--- src/rtl/ext_reg_requester_pkg.sv ---
// rtl/ext_reg_requester_pkg.sv - shared types and constants for the external-register requester
package ext_reg_pkg;

  localparam int EXT_REQ_DEFAULT_TIMEOUT = 64;
  // Widest configuration exercised alongside the block; the RTL itself is parameterized.
  localparam int EXT_REQ_WIDTH    = 32;
  localparam int EXT_REQ_SUBWORDS = 4;

  typedef enum logic [1:0] {
    EXT_REQ_IDLE = 2'd0,
    EXT_REQ_REQ  = 2'd1,
    EXT_REQ_WAIT = 2'd2,
    EXT_REQ_RESP = 2'd3
  } ext_req_state_e;

  typedef struct packed {
    logic                        is_wr;
    logic [EXT_REQ_SUBWORDS-1:0] strb;
    logic [EXT_REQ_WIDTH-1:0]    wr_data;
    logic [EXT_REQ_WIDTH-1:0]    wr_biten;
  } ext_req_cmd_t;

endpackage

--- src/rtl/ext_reg_requester_if.sv ---
// rtl/ext_reg_requester_if.sv - host command/response channel and external-register strobe bus
interface ext_reg_requester_if #(
  parameter int WIDTH    = 32,
  parameter int SUBWORDS = 1
);
  logic                cmd_valid;
  logic                cmd_ready;
  logic                cmd_is_wr;
  logic [SUBWORDS-1:0] cmd_strb;
  logic [WIDTH-1:0]    cmd_wr_data;
  logic [WIDTH-1:0]    cmd_wr_biten;
  logic                rsp_valid;
  logic                rsp_ready;
  logic [WIDTH-1:0]    rsp_rd_data;
  logic                rsp_err;
  logic [SUBWORDS-1:0] req;
  logic                req_is_wr;
  logic [WIDTH-1:0]    wr_data;
  logic [WIDTH-1:0]    wr_biten;
  logic                rd_ack;
  logic [WIDTH-1:0]    rd_data;
  logic                wr_ack;

  modport master (
    input  cmd_valid, cmd_is_wr, cmd_strb, cmd_wr_data, cmd_wr_biten, rsp_ready,
           rd_ack, rd_data, wr_ack,
    output cmd_ready, rsp_valid, rsp_rd_data, rsp_err, req, req_is_wr, wr_data, wr_biten
  );

  modport slave (
    output cmd_valid, cmd_is_wr, cmd_strb, cmd_wr_data, cmd_wr_biten, rsp_ready,
           rd_ack, rd_data, wr_ack,
    input  cmd_ready, rsp_valid, rsp_rd_data, rsp_err, req, req_is_wr, wr_data, wr_biten
  );
endinterface

--- src/rtl/ext_req_timer.sv ---
// rtl/ext_req_timer.sv - transaction timeout counter, used only when EXT_REG_REQ_TIMEOUT_EN is defined
module ext_req_timer
  import ext_reg_pkg::*;
#(
  parameter int TIMEOUT_CYCLES = EXT_REQ_DEFAULT_TIMEOUT
) (
  input  logic clk,
  input  logic rst_n,
  input  logic clear,
  input  logic count_en,
  output logic expired
);
  localparam int CW = $clog2(TIMEOUT_CYCLES + 1);

  logic [CW-1:0] cnt_q, cnt_d;

  always_comb begin
    cnt_d = cnt_q;
    if (clear) begin
      cnt_d = '0;
    end else if (count_en && (cnt_q != CW'(TIMEOUT_CYCLES))) begin
      cnt_d = cnt_q + CW'(1);
    end
  end

  always_ff @(posedge clk) begin
    if (!rst_n) begin
      cnt_q <= '0;
    end else begin
      cnt_q <= cnt_d;
    end
  end

  // The cycle in which the count would reach the limit is the expiring one.
  assign expired = count_en && (cnt_q == CW'(TIMEOUT_CYCLES - 1));

endmodule

--- src/rtl/ext_reg_requester.sv ---
// rtl/ext_reg_requester.sv - one-at-a-time external-register initiator; timeout under EXT_REG_REQ_TIMEOUT_EN
module ext_reg_requester
  import ext_reg_pkg::*;
#(
  parameter int WIDTH          = 32,
  parameter int SUBWORDS       = 1,
  parameter int TIMEOUT_CYCLES = EXT_REQ_DEFAULT_TIMEOUT
) (
  input logic              clk,
  input logic              rst_n,
  ext_reg_requester_if.master bus
);
  localparam logic [1:0] S_IDLE = 2'(EXT_REQ_IDLE);
  localparam logic [1:0] S_REQ  = 2'(EXT_REQ_REQ);
  localparam logic [1:0] S_WAIT = 2'(EXT_REQ_WAIT);
  localparam logic [1:0] S_RESP = 2'(EXT_REQ_RESP);

  if (TIMEOUT_CYCLES < 2) begin : g_bad_timeout
    $error("TIMEOUT_CYCLES must be at least 2");
  end

  logic [1:0]          state_q, state_d;
  logic                cmd_ready_q, cmd_ready_d;
  logic                rsp_valid_q, rsp_valid_d;
  logic                rsp_err_q, rsp_err_d;
  logic [WIDTH-1:0]    rsp_rd_data_q, rsp_rd_data_d;
  logic [SUBWORDS-1:0] req_q, req_d;
  logic                req_is_wr_q, req_is_wr_d;
  logic [WIDTH-1:0]    wr_data_q, wr_data_d;
  logic [WIDTH-1:0]    wr_biten_q, wr_biten_d;
  logic                in_flight;
  logic                ack_match;
  logic                expired;

  assign in_flight = (state_q == S_REQ) || (state_q == S_WAIT);
  assign ack_match = req_is_wr_q ? bus.wr_ack : bus.rd_ack;

`ifdef EXT_REG_REQ_TIMEOUT_EN
  ext_req_timer #(
    .TIMEOUT_CYCLES(TIMEOUT_CYCLES)
  ) u_timer (
    .clk     (clk),
    .rst_n   (rst_n),
    .clear   (state_q == S_IDLE),
    .count_en(in_flight),
    .expired (expired)
  );
`else
  assign expired = 1'b0;
`endif

  always_comb begin
    state_d       = state_q;
    rsp_err_d     = rsp_err_q;
    rsp_rd_data_d = rsp_rd_data_q;
    req_d         = '0;
    req_is_wr_d   = req_is_wr_q;
    wr_data_d     = wr_data_q;
    wr_biten_d    = wr_biten_q;
    case (state_q)
      S_IDLE: begin
        if (bus.cmd_valid && cmd_ready_q) begin
          if (bus.cmd_strb == '0) begin
            state_d       = S_RESP;
            rsp_err_d     = 1'b1;
            rsp_rd_data_d = '0;
          end else begin
            state_d     = S_REQ;
            req_d       = bus.cmd_strb;
            req_is_wr_d = bus.cmd_is_wr;
            wr_data_d   = bus.cmd_wr_data;
            wr_biten_d  = bus.cmd_wr_biten;
          end
        end
      end
      S_REQ, S_WAIT: begin
        // A matching ack outranks a timeout expiring on the same edge.
        if (ack_match) begin
          state_d       = S_RESP;
          rsp_err_d     = 1'b0;
          rsp_rd_data_d = req_is_wr_q ? '0 : bus.rd_data;
        end else if (expired) begin
          state_d       = S_RESP;
          rsp_err_d     = 1'b1;
          rsp_rd_data_d = '0;
        end else begin
          state_d = S_WAIT;
        end
      end
      default: begin
        if (bus.rsp_ready) begin
          state_d       = S_IDLE;
          rsp_err_d     = 1'b0;
          rsp_rd_data_d = '0;
        end
      end
    endcase
    cmd_ready_d = (state_d == S_IDLE);
    rsp_valid_d = (state_d == S_RESP);
  end

  always_ff @(posedge clk) begin
    if (!rst_n) begin
      state_q       <= S_IDLE;
      cmd_ready_q   <= 1'b0;
      rsp_valid_q   <= 1'b0;
      rsp_err_q     <= 1'b0;
      rsp_rd_data_q <= '0;
      req_q         <= '0;
      req_is_wr_q   <= 1'b0;
      wr_data_q     <= '0;
      wr_biten_q    <= '0;
    end else begin
      state_q       <= state_d;
      cmd_ready_q   <= cmd_ready_d;
      rsp_valid_q   <= rsp_valid_d;
      rsp_err_q     <= rsp_err_d;
      rsp_rd_data_q <= rsp_rd_data_d;
      req_q         <= req_d;
      req_is_wr_q   <= req_is_wr_d;
      wr_data_q     <= wr_data_d;
      wr_biten_q    <= wr_biten_d;
    end
  end

  assign bus.cmd_ready   = cmd_ready_q;
  assign bus.rsp_valid   = rsp_valid_q;
  assign bus.rsp_err     = rsp_err_q;
  assign bus.rsp_rd_data = rsp_rd_data_q;
  assign bus.req         = req_q;
  assign bus.req_is_wr   = req_is_wr_q;
  assign bus.wr_data     = wr_data_q;
  assign bus.wr_biten    = wr_biten_q;

endmodule

--- src/flat_wrapper.sv ---
// flat-port wrapper written by rule: the top's interface ports become plain ports
module ext_reg_requester_flat import ext_reg_pkg::*;
#(
  parameter int WIDTH          = 32,
  parameter int SUBWORDS       = 1,
  parameter int TIMEOUT_CYCLES = EXT_REQ_DEFAULT_TIMEOUT
)
  (clk, rst_n, bus_cmd_valid, bus_cmd_is_wr, bus_cmd_strb, bus_cmd_wr_data, bus_cmd_wr_biten, bus_rsp_ready, bus_rd_ack, bus_rd_data, bus_wr_ack, bus_cmd_ready, bus_rsp_valid, bus_rsp_rd_data, bus_rsp_err, bus_req, bus_req_is_wr, bus_wr_data, bus_wr_biten);
  ext_reg_requester_if #(.WIDTH(WIDTH), .SUBWORDS(SUBWORDS)) bus_i ();
  input logic clk;
  input logic rst_n;
  input wire logic [$bits(bus_i.cmd_valid)-1:0] bus_cmd_valid;
  input wire logic [$bits(bus_i.cmd_is_wr)-1:0] bus_cmd_is_wr;
  input wire logic [$bits(bus_i.cmd_strb)-1:0] bus_cmd_strb;
  input wire logic [$bits(bus_i.cmd_wr_data)-1:0] bus_cmd_wr_data;
  input wire logic [$bits(bus_i.cmd_wr_biten)-1:0] bus_cmd_wr_biten;
  input wire logic [$bits(bus_i.rsp_ready)-1:0] bus_rsp_ready;
  input wire logic [$bits(bus_i.rd_ack)-1:0] bus_rd_ack;
  input wire logic [$bits(bus_i.rd_data)-1:0] bus_rd_data;
  input wire logic [$bits(bus_i.wr_ack)-1:0] bus_wr_ack;
  output wire logic [$bits(bus_i.cmd_ready)-1:0] bus_cmd_ready;
  output wire logic [$bits(bus_i.rsp_valid)-1:0] bus_rsp_valid;
  output wire logic [$bits(bus_i.rsp_rd_data)-1:0] bus_rsp_rd_data;
  output wire logic [$bits(bus_i.rsp_err)-1:0] bus_rsp_err;
  output wire logic [$bits(bus_i.req)-1:0] bus_req;
  output wire logic [$bits(bus_i.req_is_wr)-1:0] bus_req_is_wr;
  output wire logic [$bits(bus_i.wr_data)-1:0] bus_wr_data;
  output wire logic [$bits(bus_i.wr_biten)-1:0] bus_wr_biten;
  assign bus_i.cmd_valid = bus_cmd_valid;
  assign bus_i.cmd_is_wr = bus_cmd_is_wr;
  assign bus_i.cmd_strb = bus_cmd_strb;
  assign bus_i.cmd_wr_data = bus_cmd_wr_data;
  assign bus_i.cmd_wr_biten = bus_cmd_wr_biten;
  assign bus_i.rsp_ready = bus_rsp_ready;
  assign bus_i.rd_ack = bus_rd_ack;
  assign bus_i.rd_data = bus_rd_data;
  assign bus_i.wr_ack = bus_wr_ack;
  assign bus_cmd_ready = bus_i.cmd_ready;
  assign bus_rsp_valid = bus_i.rsp_valid;
  assign bus_rsp_rd_data = bus_i.rsp_rd_data;
  assign bus_rsp_err = bus_i.rsp_err;
  assign bus_req = bus_i.req;
  assign bus_req_is_wr = bus_i.req_is_wr;
  assign bus_wr_data = bus_i.wr_data;
  assign bus_wr_biten = bus_i.wr_biten;
  ext_reg_requester #(.WIDTH(WIDTH), .SUBWORDS(SUBWORDS), .TIMEOUT_CYCLES(TIMEOUT_CYCLES)) u_core (.clk(clk), .rst_n(rst_n), .bus(bus_i));
endmodule
--- config.mk ---
export PLATFORM = ihp-sg13g2
export DESIGN_NAME = ext_reg_requester_flat
export DESIGN_NICKNAME = d
export VERILOG_FILES = /design/src/rtl/ext_reg_requester_pkg.sv /design/src/rtl/ext_reg_requester_if.sv /design/src/rtl/ext_req_timer.sv /design/src/rtl/ext_reg_requester.sv /design/src/flat_wrapper.sv
export SDC_FILE = /design/constraint.sdc
export NUM_CORES = 1
export LEC_CHECK = 0
export BUFFER_PORTS_ARGS = -buffer_cell sg13g2_buf_2
export CELL_PAD_IN_SITES_DETAIL_PLACEMENT = 1
export CELL_PAD_IN_SITES_GLOBAL_PLACEMENT = 1
export CORE_ASPECT_RATIO = 1.5
export CORE_UTILIZATION = 42
export DETAILED_ROUTE_END_ITERATION = 10
export HOLD_SLACK_MARGIN = 0.12
export PLACE_DENSITY = 0.95
export SLEW_MARGIN = 20
export SYNTH_ARGS = -nofsm -noshare
export SYNTH_HDL_FRONTEND = slang
export SYNTH_HIERARCHICAL = 1
export SYNTH_SLANG_ARGS = --single-unit
--- constraint.sdc ---
create_clock -name clk -period 2.09 [get_ports clk]
set_clock_uncertainty 0.15 [all_clocks]
set_input_delay 0.418 -clock clk [delete_from_list [all_inputs] [get_ports clk]]
set_output_delay 0.418 -clock clk [all_outputs]
set_load 0.01 [all_outputs]
==> impl_metrics.py, run 1 <==
metrics = {
    "timing": {
        "timing.fmax_ghz": 0.649,
        "hold_viol_final": 0,
        "final.min_clock_period_ns": 1.54,
        "worstMarginPinSlew_ns": 0.236,
        "slew_violations": 0,
        "rsz0062_at_grt": "no",
        "setup_viol": 0,
        "slew_headroom": 0.906,
        "tns_ns": 0,
        "drv_fanout": 1,
        "period_share": 0.737,
    },
    "setup_path": {
        "worstSetupStartpointType": "register",
        "critPathMaxFanout": 8,
        "reg2reg_depth": 6,
        "crit_path_end_kind": "register",
        "r2r_start": "u_core/state_q[1]",
        "critPathTopFamily": "simple AND/OR/NAND/NOR gates",
        "cp-startpoint": "u_core/state_q[1]",
        "critPathSlowestCell": "and4_1",
        "worstSetupEndpoint": "u_core/bus.rsp_rd_data[25]",
        "slowest_delay_ns": 0.33,
        "rrSetupSlack_ns": 0.55,
        "r2r-end": "u_core/bus.rsp_rd_data[25]",
        "critPathBufInv": 2,
        "arrival_ns": 1.56,
        "critPathKind": "reg -> reg",
        "required_ns": 2.11,
        "cp_num_cells": 6,
        "path_cells": "xor2_1 > and4_1 > buf_2 > buf_1 > nand2_1 > o21ai_1",
    },
    "synthesis": {
        "synth_area_leaders": "dfrbpq_1 (61%), mux2_1 (14%), and2_1 (7.3%)",
        "synth_common_cells": "dfrbpq_1 (103), nand2_1 (68), and2_1 (67)",
        "ys_seq_area_frac": 0.607,
        "avgSynthCellArea_sq_um": 21.7,
        "synthFlopType": "dfrbpq_1",
        "synthDistinctLibCells": 22,
        "synth.most_common_cell": "dfrbpq_1",
        "yosys_warnings": 4,
        "synth_top_area_frac": 0.607,
        "syn_area_sq_um": 8310,
        "syn_inst": 383,
        "yosys.area.top_type": "dfrbpq_1",
        "ys_ff_latch": 103,
    },
    "placed_design": {
        "place_congestion": 0.560,
        "portBuffers": 204,
        "hpwlAfterDp_microns": 17500,
    },
    "clock_tree": {
        "cts_root_buffer": "buf_8",
        "cts_setup_buffers": 0,
        "cts_buffers": 17,
        "cts-resized-gates": 0,
        "clock_sinks": 103,
        "path_clk_slew_ns": 0.03,
        "clk_latency_ns": 0.30,
        "cts_max_level": 4,
        "tritoncts": "done",
        "ctsHoldBuffers": 4,
        "cts_max_path_buffers": 2,
    },
    "finish": {
        "drive_above_1_share": 0.308,
        "nFillCells": 1274,
        "nets": 830,
        "final_core_util": 0.599,
        "insertedDiodeCount": 0,
        "syn2layout_area_growth_pct": 40.1,
    },
    "detailed_routing": {
        "drt_first_pass_iters": 4,
        "num_vias": 3673,
        "via_per_inst": 5.01,
        "drt_iter0_drc": 161,
        "wire_per_inst_microns": 29.9,
        "ant_nets": 0,
        "finalWirelength_microns": 21900,
        "drc": 0,
    },
    "pwr": {
        "power_leakage_uw": 0.489,
        "powerDensity_nw_per_um2": 463,
        "vdd_drop_max_mv": 5.84,
    },
    "global_route": {
        "grt_overflow_total": 0,
        "track_usage": 0.0955,
        "grt_pass1_vias": 3991,
        "grt_first_pass_wirelength_microns": 31800,
        "grt_max_degree": 17,
        "antenna_found_initial": 0,
    },
    "floorplan": {
        "n_tap_cell": 0,
        "ios": 205,
        "die_y_microns": 207,
        "die-width_microns": 150,
        "die-area_sq_um": 31100,
        "core_sq_um": 19400,
        "rows": 45,
        "initial_core_util": 0.428,
    },
    "status": {
        "status": "finished, violations left",
        "violations": "fanout limit",
    },
    "job": {
        "maxCapViolations": 0,
    },
    "hold_path": {
        "worstHoldPathType": "in -> reg",
    },
}
placed cells by master, fill, tap and decap left out:
master / Yosys / routed
nand2_1: 68 / 68
buf_2: 5 / 207
buf_16: 5 / 16
inv_1: 2 / 11
a21oi_1: 3 / 3
tiehi: 1 / 103
dlygate4sd3_1: 0 / 8
nand3b_1: 2 / 2
a22oi_1: 1 / 1
nor2_1: 1 / 1
and4_1: 1 / 1
and2_1: 67 / 67
nand2b_1: 1 / 1
buf_1: 10 / 33
dfrbpq_1: 103 / 103
nand3_1: 3 / 3
buf_4: 4 / 1
xor2_1: 1 / 1
mux2_1: 66 / 66
o21ai_1: 33 / 33
and3_1: 2 / 2
buf_8: 3 / 1
nor2_2: 1 / 1
cell type report:
cell class / count / area [sq um] / share of cell area
sequential: 103 / 5050 / 0.434
multi-input combinational: 250 / 2770 / 0.238
timing repair buffer: 249 / 2260 / 0.194
clock buffer: 17 / 749 / 0.0644
tie: 103 / 748 / 0.0642
clock inverter: 9 / 49.0 / 0.00421
inverter: 2 / 10.9 / 0.000936
worst register-to-register path: stages, from the launching register on:
cell	delay, ns
dfrbpq_1	0.22
xor2_1	0.20
and4_1	0.33
buf_2	0.17
buf_1	0.18
nand2_1	0.11
o21ai_1	0.05
sequential cells by signal, indices dropped and copies added, names as in the netlist:
register                cells
u_core/state_q              2
u_core/bus.rsp_rd_data     32
u_core/bus.wr_data         32
u_core/bus.wr_biten        32
u_core/bus.rsp_valid        1
u_core/bus.cmd_ready        1
u_core/bus.req              1
u_core/bus.req_is_wr        1
u_core/bus.rsp_err          1
per-layer routing:
metal,global-route usage,wire length (microns)
Metal3,0.122,8060
Metal5,0,0
Metal2,0.277,13400
Metal4,0,415
cells by family after synthesis:
logic type,synth area share
flops,0.607
xor+xnor,0.00175
mux,0.144
buf+inv,0.0583
simple gates,0.147
compound gates,0.0406
other cells,0.000874
stage by stage:
| stage | instance area (sq um) | power [uW] | std cells | hold WS (ns) | worst slack [ns] |
|---|---|---|---|---|---|
| after floorplan | 9050 | 3390 | 485 | 0.147 | 0.771 |
| after global placement | 10700 | 3600 | 699 | 0.132 | 0.446 |
| after detailed placement | 10700 | 3630 | 699 | 0.136 | 0.368 |
| after CTS | 11600 | 5410 | 729 | 0.122 | 0.512 |
| after global routing | 11600 | 5570 | 733 | 0.120 | 0.409 |
| final | 11600 | 5390 | 733 | 0.135 | 0.550 |
where the power goes:
group / switching, uW / internal, uW
combinational: 348 / 320
sequential: 65.4 / 2890
clock: 601 / 1160
how the worst min path moves through the flow:
stage                               startpoint                         end  slack (ns)  cells past startpoint
floorplan            u_core/bus.rsp_rd_data[0]   u_core/bus.rsp_rd_data[0]        0.15                      2
global placement    u_core/bus.rsp_rd_data[21]  u_core/bus.rsp_rd_data[21]        0.13                      2
detailed placement  u_core/bus.rsp_rd_data[16]  u_core/bus.rsp_rd_data[16]        0.14                      2
CTS                            bus_rd_data[27]  u_core/bus.rsp_rd_data[27]        0.12                      3
global route                   bus_rd_data[11]  u_core/bus.rsp_rd_data[11]        0.12                      3
finish                         bus_rd_data[30]  u_core/bus.rsp_rd_data[30]        0.13                      3
(Power assumes the default switching activity.)
==> inputs of run 2 (changes only) <==
--- a/config.mk
+++ b/config.mk
@@ -5,14 +5,15 @@
 export SDC_FILE = /design/constraint.sdc
 export NUM_CORES = 1
 export LEC_CHECK = 0
+export ABC_AREA = 1
 export BUFFER_PORTS_ARGS = -buffer_cell sg13g2_buf_2
 export CELL_PAD_IN_SITES_DETAIL_PLACEMENT = 1
 export CELL_PAD_IN_SITES_GLOBAL_PLACEMENT = 1
 export CORE_ASPECT_RATIO = 1.5
-export CORE_UTILIZATION = 42
+export CORE_UTILIZATION = 39
 export DETAILED_ROUTE_END_ITERATION = 10
 export HOLD_SLACK_MARGIN = 0.12
-export PLACE_DENSITY = 0.95
+export PLACE_DENSITY = 0.92
 export SLEW_MARGIN = 20
 export SYNTH_ARGS = -nofsm -noshare
 export SYNTH_HDL_FRONTEND = slang
==> constraint.sdc (replaced) <==
create_clock -name clk -period 1.45 [get_ports clk]
set_clock_uncertainty 0.15 [all_clocks]
set_input_delay 0.29 -clock clk [delete_from_list [all_inputs] [get_ports clk]]
set_output_delay 0.29 -clock clk [all_outputs]
set_load 0.01 [all_outputs]
==> impl_metrics.py, run 2 <==
metrics = {
    "floorplan": {
        "rows": 49,
        "die-area_sq_um": 35500,
        "initial_core_util": 0.396,
        "ios": 205,
        "n_tap_cell": 0,
        "core_sq_um": 23000,
        "die-width_microns": 160,
        "die_y_microns": 222,
    },
    "timing": {
        "setup_slack_ns": 0.0785,
        "slew_violations": 0,
        "tns_ns": 0,
        "worstMarginPinSlew_ns": 0.190,
        "timing.fmax_ghz": 0.729,
        "slew_headroom": 0.924,
        "setup_viol": 0,
        "final.min_clock_period_ns": 1.37,
        "drv_fanout": 1,
        "fin_hold_ws_ns": 0.138,
        "rsz0062_at_grt": "no",
        "hold_viol_final": 0,
        "period_share": 0.946,
    },
    "job": {
        "maxCapViolations": 0,
    },
    "setup_path": {
        "r2r_start": "u_core/state_q[0]",
        "crit_path_end_kind": "register",
        "slowest_delay_ns": 0.36,
        "required_ns": 1.44,
        "worstSetupEndpoint": "u_core/bus.wr_data[11]",
        "worstSetupStartpointType": "input pin",
        "arrival_ns": 1.36,
        "rrSetupSlack_ns": 0.09,
        "cp-startpoint": "rst_n",
        "r2r-end": "u_core/bus.wr_data[11]",
        "path_cells": "dlygate4sd3_1 > buf_2 > buf_8 > buf_1 > o21ai_1 > a21oi_1",
        "cp_num_cells": 6,
        "critPathKind": "in -> reg",
        "critPathMaxFanout": 8,
        "critPathTopFamily": "buffers and inverters",
        "critPathSlowestCell": "dlygate4sd3_1",
        "reg2reg_depth": 7,
        "critPathBufInv": 4,
    },
    "detailed_routing": {
        "wire_per_inst_microns": 29.9,
        "drt_first_pass_iters": 5,
        "finalWirelength_microns": 30000,
        "drc": 0,
        "num_vias": 5398,
        "via_per_inst": 5.39,
        "ant_nets": 0,
        "drt_iter0_drc": 432,
    },
    "placed_design": {
        "hpwlAfterDp_microns": 18900,
        "place_congestion": 0.594,
        "dpl_worst_slack_ns": 0.0242,
        "portBuffers": 204,
        "dp_cells": 902,
    },
    "synthesis": {
        "yosys.area.top_type": "dfrbpq_1",
        "syn_area_sq_um": 9110,
        "synth.most_common_cell": "dfrbpq_1",
        "ys_ff_latch": 103,
        "synth_top_area_frac": 0.554,
        "yosys_warnings": 4,
        "ys_seq_area_frac": 0.554,
        "synth_common_cells": "dfrbpq_1 (103), inv_1 (83), a21oi_1 (66), o21ai_1 (66), nand2_1 (50)",
        "synthDistinctLibCells": 20,
        "syn_inst": 572,
        "avgSynthCellArea_sq_um": 15.9,
        "synth_area_leaders": "dfrbpq_1 (55%), a21oi_1 (6.6%), o21ai_1 (6.6%)",
        "synthFlopType": "dfrbpq_1",
    },
    "global_route": {
        "grt_overflow_total": 0,
        "grt_first_pass_wirelength_microns": 43800,
        "antenna_found_initial": 0,
        "track_usage": 0.114,
        "grt_max_degree": 17,
        "grt_pass1_vias": 5532,
    },
    "finish": {
        "insertedDiodeCount": 0,
        "syn2layout_area_growth_pct": 52.3,
        "drive_above_1_share": 0.319,
        "nets": 1099,
        "regArea_sq_um": 5050,
        "layout_commonest_cell": "buf_2",
        "multi_input_area_sq_um": 3120,
        "final_cell_mix": "buf_2 (220), dfrbpq_1 (103), tiehi (103)",
        "final_cells": 1002,
        "nFillCells": 1576,
    },
    "pwr": {
        "powerDensity_nw_per_um2": 677,
        "power_leakage_uw": 0.568,
        "vdd_drop_max_mv": 11.5,
    },
    "clock_tree": {
        "clock_sinks": 103,
        "tritoncts": "done",
        "clk_latency_ns": 0.30,
        "cts_buffers": 17,
        "cts_max_path_buffers": 2,
        "cts_max_level": 4,
        "cts_root_buffer": "buf_8",
        "path_clk_slew_ns": 0.03,
    },
    "status": {
        "status": "finished, violations left",
        "violations": "fanout limit",
    },
    "hold_path": {
        "min-delay-start": "u_core/bus.wr_biten[13]",
        "worstHoldPathType": "reg -> reg",
    },
}
-- run 2: cell count changes in the layout (fill, tap and decap cells not counted), moves of 12 or more --
cell           delta
inv_1            +81
nand2_1          -18
dlygate4sd3_1    +66
nor2b_1          +24
buf_2            +13
nand3_1          +46
a21oi_1          +63
mux2_1           -66
and2_1           -65
nor2_2           +40
o21ai_1          +33
buf_1            +12
nand2_2          +22
-- run 2: cells by family (layout without fill, tap and decap cells) --
logic type	count (synthesis)	count (layout)	share of synthesized area
flops	103	103	0.554
compound gates	133	133	0.133
other cells	1	103	0.000797
simple gates	205	205	0.210
buf+inv	130	458	0.103
-- run 2: worst register-to-register path, stage by stage (launching register included) --
cell,delay [ns]
dfrbpq_1,0.19
nor2_2,0.13
nand3_1,0.11
buf_4,0.13
buf_1,0.14
buf_2,0.15
o21ai_1,0.13
a21oi_1,0.10
-- run 2: routing by layer --
metal,global-route usage,wire length [microns]
Metal2,0.335,17300
Metal3,0.136,10400
Metal5,0,0
Metal4,0.0140,2300
-- run 2: per-stage QoR --
| stage | util | total power [uW] | cell area [sq um] |
|---|---|---|---|
| after global placement | 0.515 | 6590 | 11900 |
| after detailed placement | 0.515 | 6670 | 11900 |
| after floorplan | - | 5920 | 9850 |
| after global routing | 0.602 | 9800 | 13900 |
| final | 0.602 | 9400 | 13900 |
| after CTS | 0.601 | 9370 | 13800 |
-- run 2: how the worst min path moves through the flow --
stage	endpoint	slack (ns)	cells past startpoint
2_1_floorplan	u_core/bus.wr_biten[31]	0.14	2
3_3_place_gp	u_core/bus.wr_biten[6]	0.12	2
3_5_place_dp	u_core/bus.wr_biten[6]	0.13	2
4_1_cts	u_core/bus.rsp_rd_data[6]	0.12	4
5_1_grt	u_core/bus.rsp_rd_data[6]	0.13	4
6_report	u_core/bus.wr_biten[13]	0.14	2
-- run 2: power by group --
part	switching [uW]	total [uW]	internal (uW)
Combinational	1190	2180	987
Clock	882	2550	1670
Sequential	192	4670	4480
Total	2260	9400	7130
-- run 2: layout make-up --
class                      count  area share
clock buffer                  17      0.0540
inverter                      84      0.0334
timing repair buffer         348       0.267
tie                          103      0.0539
clock inverter                 9     0.00353
sequential                   103       0.364
multi-input combinational    338       0.225
-- run 2: repair_timing --
action                                 in CTS  in global routing
endpoints found under the hold margin      71                  2
gates resized for setup                     0                  3
setup endpoints to repair                   0                  4
setup buffers                               0                  0
hold buffers                               72                  2
